===== src/rtl/lbus_axi_pkg.sv =====
// Shared types and helpers for the LBUS/AXI receive-path blocks.
package lbus_axi_pkg;

    typedef enum logic [1:0] {
        IDLE    = 2'd0,
        IN_PKT  = 2'd1,
        DISCARD = 2'd2
    } guard_state_t;

    localparam int STAT_W     = 32;
    localparam int KEEP_MAX_W = 64;

    // Number of enabled bytes in a keep vector (narrower keeps are zero-extended).
    function automatic logic [6:0] keep_popcount(input logic [KEEP_MAX_W-1:0] keep);
        logic [6:0] cnt;
        cnt = '0;
        for (int i = 0; i < KEEP_MAX_W; i++) begin
            cnt = cnt + 7'(keep[i]);
        end
        return cnt;
    endfunction

    // True when keep is 2^n-1 with n>=1: low bytes enabled, no holes, not empty.
    function automatic logic keep_is_contiguous(input logic [KEEP_MAX_W-1:0] keep);
        return (keep != '0) && ((keep & (keep + KEEP_MAX_W'(1))) == '0);
    endfunction

endpackage


===== src/rtl/axis_skid_buffer.sv =====
// Two-entry registered skid buffer. Output comes straight from a register and
// s_ready depends only on local state, so m_ready has no combinational path
// to the upstream side. s_ready stays low until the first edge after reset.
module axis_skid_buffer #(
    parameter int PAYLOAD_W = 8
) (
    input  logic                 sys_clk,
    input  logic                 sys_resetn,
    input  logic                 s_valid,
    output logic                 s_ready,
    input  logic [PAYLOAD_W-1:0] s_payload,
    output logic                 m_valid,
    input  logic                 m_ready,
    output logic [PAYLOAD_W-1:0] m_payload
);

    logic                 rdy_en;
    logic                 vld_p0;
    logic                 vld_p1;
    logic [PAYLOAD_W-1:0] payload_p0;
    logic [PAYLOAD_W-1:0] payload_p1;
    logic                 push;
    logic                 pop;
    logic                 load_p1;

    assign s_ready   = rdy_en & ~vld_p1;
    assign push      = s_valid & s_ready;
    assign pop       = vld_p0 & m_ready;
    assign load_p1   = push & ~vld_p1 & vld_p0 & ~pop;
    assign m_valid   = vld_p0;
    assign m_payload = payload_p0;

    // ---- stage p0: output register, refilled from input or from the skid entry
    always_ff @(posedge sys_clk or negedge sys_resetn) begin
        if (!sys_resetn) begin
            rdy_en     <= 1'b0;
            vld_p0     <= 1'b0;
            vld_p1     <= 1'b0;
            payload_p0 <= '0;
        end else begin
            rdy_en <= 1'b1;
            if (vld_p1) begin
                if (pop) begin
                    payload_p0 <= payload_p1;
                    vld_p1     <= 1'b0;
                end
            end else if (push) begin
                if (!vld_p0 || pop) begin
                    payload_p0 <= s_payload;
                    vld_p0     <= 1'b1;
                end else begin
                    vld_p1 <= 1'b1;
                end
            end else if (pop) begin
                vld_p0 <= 1'b0;
            end
        end
    end

    // ---- stage p1: skid entry, only meaningful while vld_p1 is set
    always_ff @(posedge sys_clk) begin
        if (load_p1) begin
            payload_p1 <= s_payload;
        end
    end

endmodule


===== src/rtl/axis_rx_pkt_guard.sv =====
// Receive-path packet framing guard: flags runt, oversize and bad-tkeep packets
// on tuser with the last beat and truncates oversize packets with a forced tlast.
// Build option: define AXIS_RX_PKT_GUARD_STATS_EN to implement the statistics
// counters; otherwise the stat_* ports are tied to zero.
module axis_rx_pkt_guard
    import lbus_axi_pkg::*;
#(
    parameter int M_TDATA_WIDTH = 8,
    parameter int MIN_BYTES     = 64,
    parameter int MAX_BYTES     = 1518,
    parameter int BYTE_CNT_W    = 16
) (
    input  logic                       sys_clk,
    input  logic                       sys_resetn,
    input  logic                       s_axis_tvalid,
    output logic                       s_axis_tready,
    input  logic [M_TDATA_WIDTH*8-1:0] s_axis_tdata,
    input  logic [M_TDATA_WIDTH-1:0]   s_axis_tkeep,
    input  logic                       s_axis_tlast,
    output logic                       m_axis_tvalid,
    input  logic                       m_axis_tready,
    output logic [M_TDATA_WIDTH*8-1:0] m_axis_tdata,
    output logic [M_TDATA_WIDTH-1:0]   m_axis_tkeep,
    output logic                       m_axis_tlast,
    output logic                       m_axis_tuser,
    output logic [STAT_W-1:0]          stat_pkt_cnt,
    output logic [STAT_W-1:0]          stat_err_cnt,
    output logic [STAT_W-1:0]          stat_trunc_cnt
);

    localparam int PAYLOAD_W = M_TDATA_WIDTH * 9 + 2;
    localparam logic [BYTE_CNT_W:0]      MAX_LEN   = (BYTE_CNT_W + 1)'(MAX_BYTES);
    localparam logic [BYTE_CNT_W:0]      MIN_LEN   = (BYTE_CNT_W + 1)'(MIN_BYTES);
    localparam logic [M_TDATA_WIDTH-1:0] KEEP_FULL = '1;

    guard_state_t          state;
    guard_state_t          state_nxt;
    logic [BYTE_CNT_W-1:0] byte_cnt;
    logic [BYTE_CNT_W-1:0] byte_cnt_nxt;
    logic                  err;
    logic                  err_nxt;
    logic                  accept;
    logic [6:0]            beat_bytes;
    logic [BYTE_CNT_W:0]   sum;
    logic                  beat_fault;
    logic                  err_all;
    logic                  emit;
    logic                  emit_last;
    logic                  emit_user;
    logic                  trunc_evt;
    logic [PAYLOAD_W-1:0]  skid_in;
    logic [PAYLOAD_W-1:0]  skid_out;

    assign accept     = s_axis_tvalid & s_axis_tready;
    assign beat_bytes = keep_popcount(KEEP_MAX_W'(s_axis_tkeep));
    // One extra bit so an oversize running total can never wrap below MAX_LEN.
    assign sum        = {1'b0, byte_cnt} + (BYTE_CNT_W + 1)'(beat_bytes);
    assign beat_fault = s_axis_tlast ? ~keep_is_contiguous(KEEP_MAX_W'(s_axis_tkeep))
                                     : (s_axis_tkeep != KEEP_FULL);
    assign err_all    = err | beat_fault;

    // ---- stage p0 input: framing state, running byte count and sticky error
    always_ff @(posedge sys_clk or negedge sys_resetn) begin
        if (!sys_resetn) begin
            state    <= IDLE;
            byte_cnt <= '0;
            err      <= 1'b0;
        end else begin
            state    <= state_nxt;
            byte_cnt <= byte_cnt_nxt;
            err      <= err_nxt;
        end
    end

    // Per-beat decision: forward, truncate, close the packet or drop the tail.
    always_comb begin
        state_nxt    = state;
        byte_cnt_nxt = byte_cnt;
        err_nxt      = err;
        emit         = 1'b0;
        emit_last    = 1'b0;
        emit_user    = 1'b0;
        trunc_evt    = 1'b0;
        if (accept) begin
            case (state)
                IDLE, IN_PKT: begin
                    emit = 1'b1;
                    if (sum > MAX_LEN) begin
                        emit_last    = 1'b1;
                        emit_user    = 1'b1;
                        trunc_evt    = 1'b1;
                        byte_cnt_nxt = '0;
                        err_nxt      = 1'b0;
                        state_nxt    = s_axis_tlast ? IDLE : DISCARD;
                    end else if (s_axis_tlast) begin
                        emit_last    = 1'b1;
                        emit_user    = err_all | (sum < MIN_LEN);
                        byte_cnt_nxt = '0;
                        err_nxt      = 1'b0;
                        state_nxt    = IDLE;
                    end else begin
                        byte_cnt_nxt = sum[BYTE_CNT_W-1:0];
                        err_nxt      = err_all;
                        state_nxt    = IN_PKT;
                    end
                end
                DISCARD: begin
                    if (s_axis_tlast) begin
                        state_nxt = IDLE;
                    end
                end
                default: begin
                    state_nxt    = IDLE;
                    byte_cnt_nxt = '0;
                    err_nxt      = 1'b0;
                end
            endcase
        end
    end

    assign skid_in = {emit_user, emit_last, s_axis_tkeep, s_axis_tdata};

    // ---- stage p0/p1: registered output plus skid entry
    axis_skid_buffer #(
        .PAYLOAD_W (PAYLOAD_W)
    ) u_skid (
        .sys_clk    (sys_clk),
        .sys_resetn (sys_resetn),
        .s_valid    (emit),
        .s_ready    (s_axis_tready),
        .s_payload  (skid_in),
        .m_valid    (m_axis_tvalid),
        .m_ready    (m_axis_tready),
        .m_payload  (skid_out)
    );

    assign {m_axis_tuser, m_axis_tlast, m_axis_tkeep, m_axis_tdata} = skid_out;

`ifdef AXIS_RX_PKT_GUARD_STATS_EN
    logic [STAT_W-1:0] pkt_cnt;
    logic [STAT_W-1:0] err_cnt;
    logic [STAT_W-1:0] trunc_cnt;
    logic              out_last_hs;

    function automatic logic [STAT_W-1:0] sat_inc(input logic [STAT_W-1:0] v);
        return (v == '1) ? v : v + STAT_W'(1);
    endfunction

    assign out_last_hs = m_axis_tvalid & m_axis_tready & m_axis_tlast;

    // Saturating statistics: packets/errors on output handshake, truncations on decision.
    always_ff @(posedge sys_clk or negedge sys_resetn) begin
        if (!sys_resetn) begin
            pkt_cnt   <= '0;
            err_cnt   <= '0;
            trunc_cnt <= '0;
        end else begin
            if (out_last_hs) begin
                pkt_cnt <= sat_inc(pkt_cnt);
            end
            if (out_last_hs && m_axis_tuser) begin
                err_cnt <= sat_inc(err_cnt);
            end
            if (trunc_evt) begin
                trunc_cnt <= sat_inc(trunc_cnt);
            end
        end
    end

    assign stat_pkt_cnt   = pkt_cnt;
    assign stat_err_cnt   = err_cnt;
    assign stat_trunc_cnt = trunc_cnt;
`else
    logic unused_stats;
    assign unused_stats   = trunc_evt;
    assign stat_pkt_cnt   = '0;
    assign stat_err_cnt   = '0;
    assign stat_trunc_cnt = '0;
`endif

endmodule

===== config.mk =====
export PLATFORM = asap7
export DESIGN_NAME = axis_rx_pkt_guard
export DESIGN_NICKNAME = d
export VERILOG_FILES = /design/src/rtl/lbus_axi_pkg.sv /design/src/rtl/axis_skid_buffer.sv /design/src/rtl/axis_rx_pkt_guard.sv
export SDC_FILE = /design/constraint.sdc
export NUM_CORES = 1
export LEC_CHECK = 0
export BUFFER_PORTS_ARGS = -buffer_cell BUFx2_ASAP7_75t_R
export CAP_MARGIN = 10
export CORE_MARGIN = 0.5
export CORE_UTILIZATION = 40
export CORNER = WC
export CTS_CLUSTER_SIZE = 12
export DETAILED_ROUTE_END_ITERATION = 12
export SLEW_MARGIN = 20
export SYNTH_ARGS = -nofsm -noshare
export SYNTH_HDL_FRONTEND = slang
export SYNTH_SLANG_ARGS = --single-unit

===== constraint.sdc =====
# times in ps, capacitances in fF
create_clock -name sys_clk -period 1280 [get_ports sys_clk]
set_input_delay 64 -clock sys_clk [delete_from_list [all_inputs] [get_ports sys_clk]]
set_output_delay 64 -clock sys_clk [all_outputs]
set_load 5 [all_outputs]

==> results.cfg, run 1 <==
[grt]
grt_max_degree = 91
grt_pass1_wl_mm = 3.96
overflow = 0
grt_use_total_pct = 8.81
grt_pass1_vias = 8562

[sta]
relSlewSlack_pct = 21.3
tightest_slew_ps = 252
layout_min_cycle_time_ps = 1043
setup_viol = 0
tns_ps = 0
hold_viol = 0
finalMaxSlewViolations = 0
grt_setup_unrepaired = no
fmax_mhz = 959
timing.final.crit_share_pct = 81.5
fin_skew_ps = 8.96

[route]
ant_nets = 0
dr.first_iter.drc_count = 127
route.detailed.drc = 0
wirelength_mm = 2.42
vias_per_cell = 6.17
routedWlPerCell_um = 1.69
drt_pass1_iterations = 4
routed-via-count = 8836

[critical_path]
cp_max_fo = 7
worstSetupEndpointType = flop
start_kind = primary input
cp_slowest_cell = FAx1
path_class = in -> reg
path_buf_inv = 7
critical-path-top-delay-family = adder cells
arrival_ps = 1126
critPathRequiredTime_ps = 1363
crit_path_max_incr_delay_ps = 146
cpMostUsedCell = FAx1
crit_chain = BUFx2, BUFx2, BUFx2, INVx1, FAx1, FAx1, FAx1, FAx1, BUFx3, INVx8, FAx1, AOI21x1, OA211x2, XOR2x2, OR4x1, OR4x1, AO32x1, BUFx2, OAI21x1, AO21x1

[final_layout]
num_antenna_cells = 0
areaGrowthSynthToFinish_pct = 25.6
finalInstanceArea_um2 = 155
drive_above_1_share_pct = 38.0
fillerInstances = 1624
final_nets = 1373

[status]
status = complete, no violations

[floorplanning]
initial_utilization_pct = 40.9
die_area_um2 = 345
row_count = 64
die_x_um = 18.6
die_h_um = 18.6
core_um2 = 302
io_pins = 249

[placement]
place_hpwl_mm = 1.59
placed_area_um2 = 137
place_congestion = 0.535
port_buffers = 152

[logic_synthesis]
ys.warnings.count = 1
mappedNetlistArea_um2 = 124
synthArstFlopShare_pct = 55.2
synth_seq_area_share_pct = 45.4
synth_cell_types = 45
synth_seq_cells = 165
synth_area_per_cell_um2 = 0.136
synth_ff_type = DFFASRHQNx1
synthCells = 909
ys_top_cells_by_area = DFFASRHQNx1 28%, DFFHQNx1 17%, BUFx2 8.6%, OA211x2 7.4%, AOI21x1 7.1%
synth_area_leader_cell = DFFASRHQNx1
synth_top_area_share_pct = 27.9

[clocking]
cts.sinks = 165
clk_latency_ps = 126
cts_root_buffer = BUFx4
clkTransAtPathRegs_ps = 24
cts.htree.levels = 4
cts_tree = done
cts_max_path_buffers = 2
cts_buffers = 17

[power_and_ir_drop]
sequentialPowerShare_pct = 39.7
switchingPower_mw = 0.249
power.leakage_nw = 1550
vdd_drop_max_mv = 1.23
power_density_mw_per_mm2 = 4210
p_int_mw = 0.403
swShare_pct = 38.1
combPwrFrac_pct = 43.1
clockPowerShare_pct = 17.1

[flow_run]
max_cap_viol_count = 0

[worst_hold_path]
min_path_type = in -> reg
==> synth_stat cells (8+ instances only) <==
| master | n |
|---|---|
| BUFx2 | 145 |
| INVx1 | 94 |
| DFFASRHQNx1 | 91 |
| NOR2x1 | 84 |
| AO21x1 | 80 |
| OA211x2 | 78 |
| AOI21x1 | 75 |
| NAND2x1 | 75 |
| DFFHQNx1 | 74 |
| OAI22x1 | 11 |
| OR3x1 | 11 |
| OR2x2 | 10 |
| AND2x2 | 8 |
| OA21x2 | 8 |
==> logic make-up after synthesis <==
kind of cell,share of synthesized area (%)
XOR/XNOR,1.18
AO/OA/AOI/OAI,24.5
adder cells (fa/ha/maj),1.14
flip-flops,45.4
buffers and inverters,12.8
AND/OR/NAND/NOR,14.9
other,0.0708
==> registers in the layout (all words and copies together) (netlist names) <==
name,count
u_skid.vld_p1,1
byte_cnt,11
u_skid.rdy_en,1
u_skid.m_payload,74
u_skid.m_valid,1
err,1
u_skid.payload_p1,74
state,2
==> worst paths after layout <==
check,startpoint,depth (start not counted),slack [ps],end
worst max-delay path,s_axis_tkeep[3],20,237,u_skid.m_payload[73]
worst min-delay path,s_axis_tlast,4,12,state[1]
worst max register to register,byte_cnt[0],17,307,byte_cnt[6]
worst min register to register,u_skid.m_payload[55],1,82,u_skid.m_payload[55]
max in group asynchronous,sys_resetn,6,1060,u_skid.m_payload[61]
min in group asynchronous,sys_resetn,4,14,u_skid.m_payload[35]
==> final cells by class <==
type	instances	area (µm²)	share of cell area, %
clock buffer	23	4.67	3.01
sequential	165	56.1	36.1
clock inverter	9	1.33	0.855
tap	128	3.73	2.40
multi-input combinational	493	51.6	33.2
timing repair buffer	328	25.2	16.2
inverter	98	4.45	2.87
tie	188	8.22	5.30
==> per-stage QoR <==
stage	hold slack, ps	power, mW	util [%]	worst slack [ps]	cells
2_1_floorplan	35.8	0.489	-	180	1095
3_5_place_dp	83.7	0.538	45.4	166	1247
4_1_cts	0.667	0.656	50.9	265	1425
6_report	11.8	0.653	51.3	237	1432
3_3_place_gp	83.0	0.537	45.4	172	1247
5_1_grt	5.52	0.678	51.3	188	1432
==> routing by layer <==
| metal | vias up | global-route usage, % | routed length, µm |
|---|---|---|---|
| M7 | - | 0 | 0 |
| M6 | 0 | 0 | 0 |
| M5 | 0 | 3.02 | 114 |
| M4 | 152 | 2.39 | 193 |
| M3 | 467 | 17.1 | 1130 |
| M2 | 4753 | 20.8 | 986 |
| M1 | 3464 | - | - |
==> cell usage in the layout, fill, tap and decap left out, types with 5 or more instances in the layout <==
cell / count
OR2x2: 10
NAND2x1: 75
OR3x1: 11
BUFx10: 20
AO21x1: 79
DFFASRHQNx1: 91
OAI22x1: 11
FAx1: 5
OA21x2: 8
BUFx2: 315
AOI21x1: 75
NOR2x1: 84
OA211x2: 78
INVx1: 94
OAI21x1: 6
DFFHQNx1: 74
AND2x2: 8
TIEHIx1: 92
AND3x1: 5
TIELOx1: 96
XNOR2x2: 7
==> power by group through the flow <==
| stage | Combinational [mW] | Clock, mW | Sequential (mW) |
|---|---|---|---|
| after CTS | 0.282 | 0.114 | 0.260 |
| after global placement | 0.274 | 0 | 0.263 |
| final | 0.282 | 0.112 | 0.259 |
| after global routing | 0.297 | 0.118 | 0.264 |
| after detailed placement | 0.275 | 0 | 0.263 |
| after floorplan | 0.232 | 0 | 0.256 |
==> worst min-delay path: cells and delay by family <==
family / cells / cell delay (ps)
buffers and inverters: 2 / 49
AO/OA/AOI/OAI: 2 / 45
==> what timing repair did <==
item | in CTS | in global routing
endpoints found under the hold margin | 193 | 17
hold buffers | 146 | 3
setup buffers | 0 | 0
endpoints found under the setup margin | 0 | 0
gates resized for setup | 0 | 0
No activity file was read; power rests on OpenSTA's default activity.
==> inputs of run 2 (changes only) <==
--- a/config.mk
+++ b/config.mk
@@ -12,6 +12,7 @@
 export CORNER = WC
 export CTS_CLUSTER_SIZE = 12
 export DETAILED_ROUTE_END_ITERATION = 12
+export PLACE_DENSITY = 0.66
 export SLEW_MARGIN = 20
 export SYNTH_ARGS = -nofsm -noshare
 export SYNTH_HDL_FRONTEND = slang
==> constraint.sdc (replaced) <==
# times in ps, capacitances in fF
create_clock -name sys_clk -period 886 [get_ports sys_clk]
set_input_delay 44.3 -clock sys_clk [delete_from_list [all_inputs] [get_ports sys_clk]]
set_output_delay 44.3 -clock sys_clk [all_outputs]
set_load 5 [all_outputs]
==> results.cfg, run 2 (synthesis results as in run 1) <==
[grt]
grt_pass1_vias = 8628
grt_max_degree = 93
overflow = 0
grt_use_total_pct = 8.93
grt_pass1_wl_mm = 4.01

[sta]
finalMaxSlewViolations = 0
fin_skew_ps = 8.49
whs_ps = 5.06
hold_viol = 0
relSlewSlack_pct = 20.8
tightest_slew_ps = 253
tns_ps = -1308
fmax_mhz = 1040
layout_min_cycle_time_ps = 964
grt_setup_unrepaired = yes
setup_viol = 18
worst_slack_ps = -78.2
timing.final.crit_share_pct = 109

[final_layout]
post-route-util_pct = 52.6
final_cell_count_no_fill = 1482
mostFrequentLayoutCell = BUFx2
areaGrowthSynthToFinish_pct = 28.8
mostFrequentLayoutCells = 359 x BUFx2, 96 x TIELOx1, 92 x TIEHIx1, 91 x DFFASRHQNx1, 90 x INVx1
num_antenna_cells = 0
drive_above_1_share_pct = 40.7
final_nets = 1423

[status]
status = finished, violations left
violations = setup timing

[clocking]
cts_max_path_buffers = 2
cts.htree.levels = 4
clkTransAtPathRegs_ps = 26
cts_tree = done
cts_root_buffer = BUFx4
cts_buffers = 17
cts.sinks = 165
clk_latency_ps = 125

[route]
routedWlPerCell_um = 1.70
dr.first_iter.drc_count = 219
routed-via-count = 9167
wirelength_mm = 2.52
drt_pass1_iterations = 4
route.detailed.drc = 0
ant_nets = 0
vias_per_cell = 6.19

[placement]
dp_cells = 1262
place_hpwl_mm = 1.61
port_buffers = 152
place_congestion = 0.530

[critical_path]
cp_max_fo = 5
cpMostUsedCell = FAx1
cp_slowest_cell = FAx1
crit_path_max_incr_delay_ps = 123
critPathRequiredTime_ps = 978
path_class = reg -> reg
start_kind = flop
crit_chain = INVx2, FAx1, FAx1, FAx1, BUFx3, INVx8, FAx1, AOI21x1, OA211x2, XOR2x2, OR4x1, OR4x1, AO32x2, BUFx6f, OAI21x1, AO21x1
arrival_ps = 1056
worstSetupEndpointType = flop

[floorplanning]
die_x_um = 18.6
die_h_um = 18.6
io_pins = 249
die_area_um2 = 345
initial_utilization_pct = 40.9
core_um2 = 302
row_count = 64

[flow_run]
max_cap_viol_count = 0

[power_and_ir_drop]
vdd_drop_max_mv = 1.56
power.leakage_nw = 1590
power_density_mw_per_mm2 = 6030

[worst_hold_path]
min_path_type = in -> reg
-- run 2: changes by cell type in the layout (fill, tap and decap cells not counted), sizes merged --
cell,previous run,this run
BUF,351,400
NAND2,76,77
-- run 2: final timing paths --
| check | startpoint | to | slack (ps) | cells past startpoint |
|---|---|---|---|---|
| min in group asynchronous | sys_resetn | u_skid.m_payload[32] | 9 | 3 |
| max reg2reg | byte_cnt[0] | u_skid.m_payload[73] | -78 | 16 |
| max | byte_cnt[0] | u_skid.m_payload[73] | -78 | 16 |
| max in group asynchronous | sys_resetn | u_skid.m_payload[52] | 813 | 3 |
| min | s_axis_tdata[18] | u_skid.m_payload[18] | 5 | 5 |
| min reg2reg | u_skid.m_payload[35] | u_skid.m_payload[35] | 83 | 1 |
-- run 2: critical path, delay by kind of cell (launching register included) --
| kind | cells | cell delay, ps |
|---|---|---|
| fa+ha+maj | 4 | 325 |
| compound gates | 5 | 213 |
| buf+inv | 4 | 122 |
| simple gates | 2 | 118 |
| flops | 1 | 107 |
| xor+xnor | 1 | 43 |
-- run 2: where the power goes --
part	switching [mW]	total, mW	internal, mW
combinational	0.232	0.419	0.185
sequential	0.0624	0.375	0.313
clock	0.0705	0.165	0.0948
-- run 2: final cells by class --
class                   instances  area (µm²)
fillers                      1556         143
flip-flops and latches        165        56.1
multi-input cells             494        51.8
repair buffers                377        28.4
tie cells                     188        8.22
clock buffers                  23        4.86
inverters                      98        4.68
well taps                     128        3.73
clock inverters                 9        1.33
-- run 2: repair_timing --
action | 4_1_cts | 5_1_grt
hold buffers | 161 | 20
resized for setup | 5 | 0
cloned | 1 | 0
setup endpoints to repair | 18 | 18
setup buffers | 1 | 1
pin swaps | 6 | 12
hold endpoints to repair | 174 | 22
-- run 2: metrics by stage --
stage	cell area, µm²	setup WS [ps]	total power, mW
after floorplan	132	-180	0.706
after global placement	139	-144	0.778
after detailed placement	139	-159	0.782
after CTS	157	-74.0	0.958
after global routing	159	-109	0.994
final	159	-78.2	0.960
-- run 2: routing by layer --
metal	global-route usage [%]	wire length (µm)
M4	2.26	215
M5	3.04	113
M7	0	0
M3	17.7	1210
M6	0	0
M2	20.7	978
==> inputs of run 3 (changes only) <==
--- a/config.mk
+++ b/config.mk
@@ -5,6 +5,7 @@
 export SDC_FILE = /design/constraint.sdc
 export NUM_CORES = 1
 export LEC_CHECK = 0
+export ABC_AREA = 1
 export BUFFER_PORTS_ARGS = -buffer_cell BUFx2_ASAP7_75t_R
 export CAP_MARGIN = 10
 export CORE_MARGIN = 0.5
==> results.cfg, run 3 <==
[status]
status = complete, no violations

[logic_synthesis]
synthAdderAreaFrac_pct = 0.904
synth_cell_types = 34
synth_seq_cells = 165
synth_ff_type = DFFASRHQNx1
synth_comb_area_leader = simple AND/OR/NAND/NOR gates
yosysMostFrequentCell = NOR2x1
synth_top_area_share_pct = 27.1
synth_seq_area_share_pct = 44.0
synth_area_leader_cell = DFFASRHQNx1
mappedNetlistArea_um2 = 127
synth_simple_gate_area_share_pct = 21.5
synth-xor-area-share_pct = 1.38
ys_top_cells_by_count = 239 x NOR2x1, 223 x AO21x1, 145 x BUFx2, 110 x INVx1, 91 x DFFASRHQNx1
ys.warnings.count = 1
ys_top_cells_by_area = DFFASRHQNx1 27%, DFFHQNx1 17%, NOR2x1 16%, AO21x1 15%, BUFx2 8.3%
synthCells = 1016
synth_area_per_cell_um2 = 0.125
synthArstFlopShare_pct = 55.2
synth-compound-area-share_pct = 19.3

[worst_hold_path]
min_path_type = in -> reg
min_from = s_axis_tdata[4]

[final_layout]
num_antenna_cells = 0
mostFrequentLayoutCells = 389 x BUFx2, 239 x NOR2x1, 223 x AO21x1, 106 x INVx1, 96 x TIELOx1
mostFrequentLayoutCell = BUFx2
final_nets = 1558
finalInstanceArea_um2 = 165
areaGrowthSynthToFinish_pct = 29.6
drive_above_1_share_pct = 31.7

[floorplanning]
die_x_um = 18.8
core_um2 = 312
io_pins = 249
row_count = 65
initial_utilization_pct = 40.9
die_h_um = 18.8
die_area_um2 = 355

[sta]
setup_viol = 0
worst_slack_ps = 48.5
grt_setup_unrepaired = no
whs_ps = 6.38
tightest_slew_ps = 252
fin_skew_ps = 9.28
finalMaxSlewViolations = 0
hold_viol = 0
relSlewSlack_pct = 21.4
timing.final.crit_share_pct = 94.5
fmax_mhz = 1190
tns_ps = 0
layout_min_cycle_time_ps = 837

[power_and_ir_drop]
sequentialPowerShare_pct = 35.6
power.leakage_nw = 1690
vdd_drop_max_mv = 2.12
swShare_pct = 38.7
power_density_mw_per_mm2 = 6240
clockPowerShare_pct = 17.2
p_int_mw = 0.630
switchingPower_mw = 0.398
combPwrFrac_pct = 47.2

[flow_run]
max_cap_viol_count = 0

[critical_path]
reg2reg_from = byte_cnt[0]
arrival_ps = 929
worstSetupStartpoint = byte_cnt[0]
path_class = reg -> reg
critPathRequiredTime_ps = 978
worstSetupEndpointType = flop
start_kind = flop
cp_max_fo = 4

[grt]
overflow = 0
grt_pass1_wl_mm = 4.09
grt_max_degree = 83
grt_use_total_pct = 8.55
grt_pass1_vias = 9326

[clocking]
cts_max_path_buffers = 2
clkTransAtPathRegs_ps = 26
clk_latency_ps = 127
cts_root_buffer = BUFx4
cts_buffers = 17
cts.htree.levels = 4
cts.sinks = 165
cts_tree = done

[route]
drt_pass1_iterations = 3
vias_per_cell = 5.86
route.detailed.drc = 0
dr.first_iter.drc_count = 194
routed-via-count = 9486
wirelength_mm = 2.45
routedWlPerCell_um = 1.51
ant_nets = 0

[placement]
placed_area_um2 = 143
pre_cts_ws_ps = -49.3
place_hpwl_mm = 1.64
port_buffers = 152
place_congestion = 0.547
run 3: cell count changes after synthesis, sizes merged, moves of 7 or more:
| cell | delta |
|---|---|
| XNOR2 | -7 |
| XOR2 | +9 |
| OR2 | -9 |
| OA21 | -7 |
| OAI21 | +19 |
| NAND2 | -36 |
| AO21 | +140 |
| OAI22 | -9 |
| NOR2 | +156 |
| INV | +16 |
| AOI21 | -62 |
| OA211 | -77 |
run 3: area by class of cell:
type	instances	area, µm²
Tie cell	188	8.22
Tap cell	130	3.79
Fill cell	1628	147
Timing Repair Buffer	402	30.2
Clock inverter	9	1.08
Clock buffer	23	5.37
Sequential cell	165	56.1
Inverter	114	5.45
Multi-Input combinational cell	588	54.9
run 3: per-stage QoR:
step	utilization, %	std cells	power [mW]
final	53.0	1619	1.03
after global routing	53.0	1619	1.07
after CTS	52.2	1591	1.03
after detailed placement	45.8	1378	0.826
after global placement	45.8	1378	0.822
after floorplan	-	1202	0.747
run 3: path summary, 6_finish.rpt:
check / cells after the start / to / slack [ps]
min in group asynchronous: 4 / u_skid.m_payload[35] / 10
max reg2reg: 17 / state[0] / 49
min reg2reg: 2 / u_skid.payload_p1[73] / 94
min: 4 / u_skid.payload_p1[4] / 6
max in group asynchronous: 4 / u_skid.m_payload[64] / 800
max: 17 / state[0] / 49
run 3: routing by layer:
layer	vias up	GRT usage [%]	wire, µm
M7	-	0	0
M6	0	0	0
M5	0	2.83	103
M4	162	2.50	193
M3	508	17.5	1190
M2	5010	18.9	960
M1	3806	-	-
run 3: repair_timing:
item | 4_1_cts | 5_1_grt
setup buffers | 0 | 2
hold buffers | 181 | 24
endpoints found under the setup margin | 0 | 13
hold endpoints to repair | 199 | 25
run 3: power groups by stage:
stage                     logic, mW  clock network, mW  registers, mW
after CTS                     0.481              0.180          0.367
after global placement        0.451                  0          0.371
after floorplan               0.381                  0          0.366
final                         0.486              0.178          0.367
after global routing          0.511              0.186          0.373
after detailed placement      0.454                  0          0.372
run 3: kinds of logic (layout without fill, tap and decap cells):
family	count (synthesis)	after routing
AOI/OAI and AO/OA	266	266
xor gates and xnor gates	11	11
other	2	188
adders and majority gates	6	6
and+or+nand+nor	305	305
DFF	165	165
buffers and inverters	261	548
run 3: critical path, cell delays in order, from the launching register on:
cell	delay, ps
DFFASRHQNx1	85
INVx1	26
FAx1	103
BUFx3	39
FAx1	66
BUFx3	37
FAx1	40
INVx1	31
FAx1	95
INVx1	27
AND2x2	39
NAND2x1	14
OR3x1	51
NOR3x1	31
NOR2x2	28
BUFx2	39
OAI22x1	20
BUFx2	32
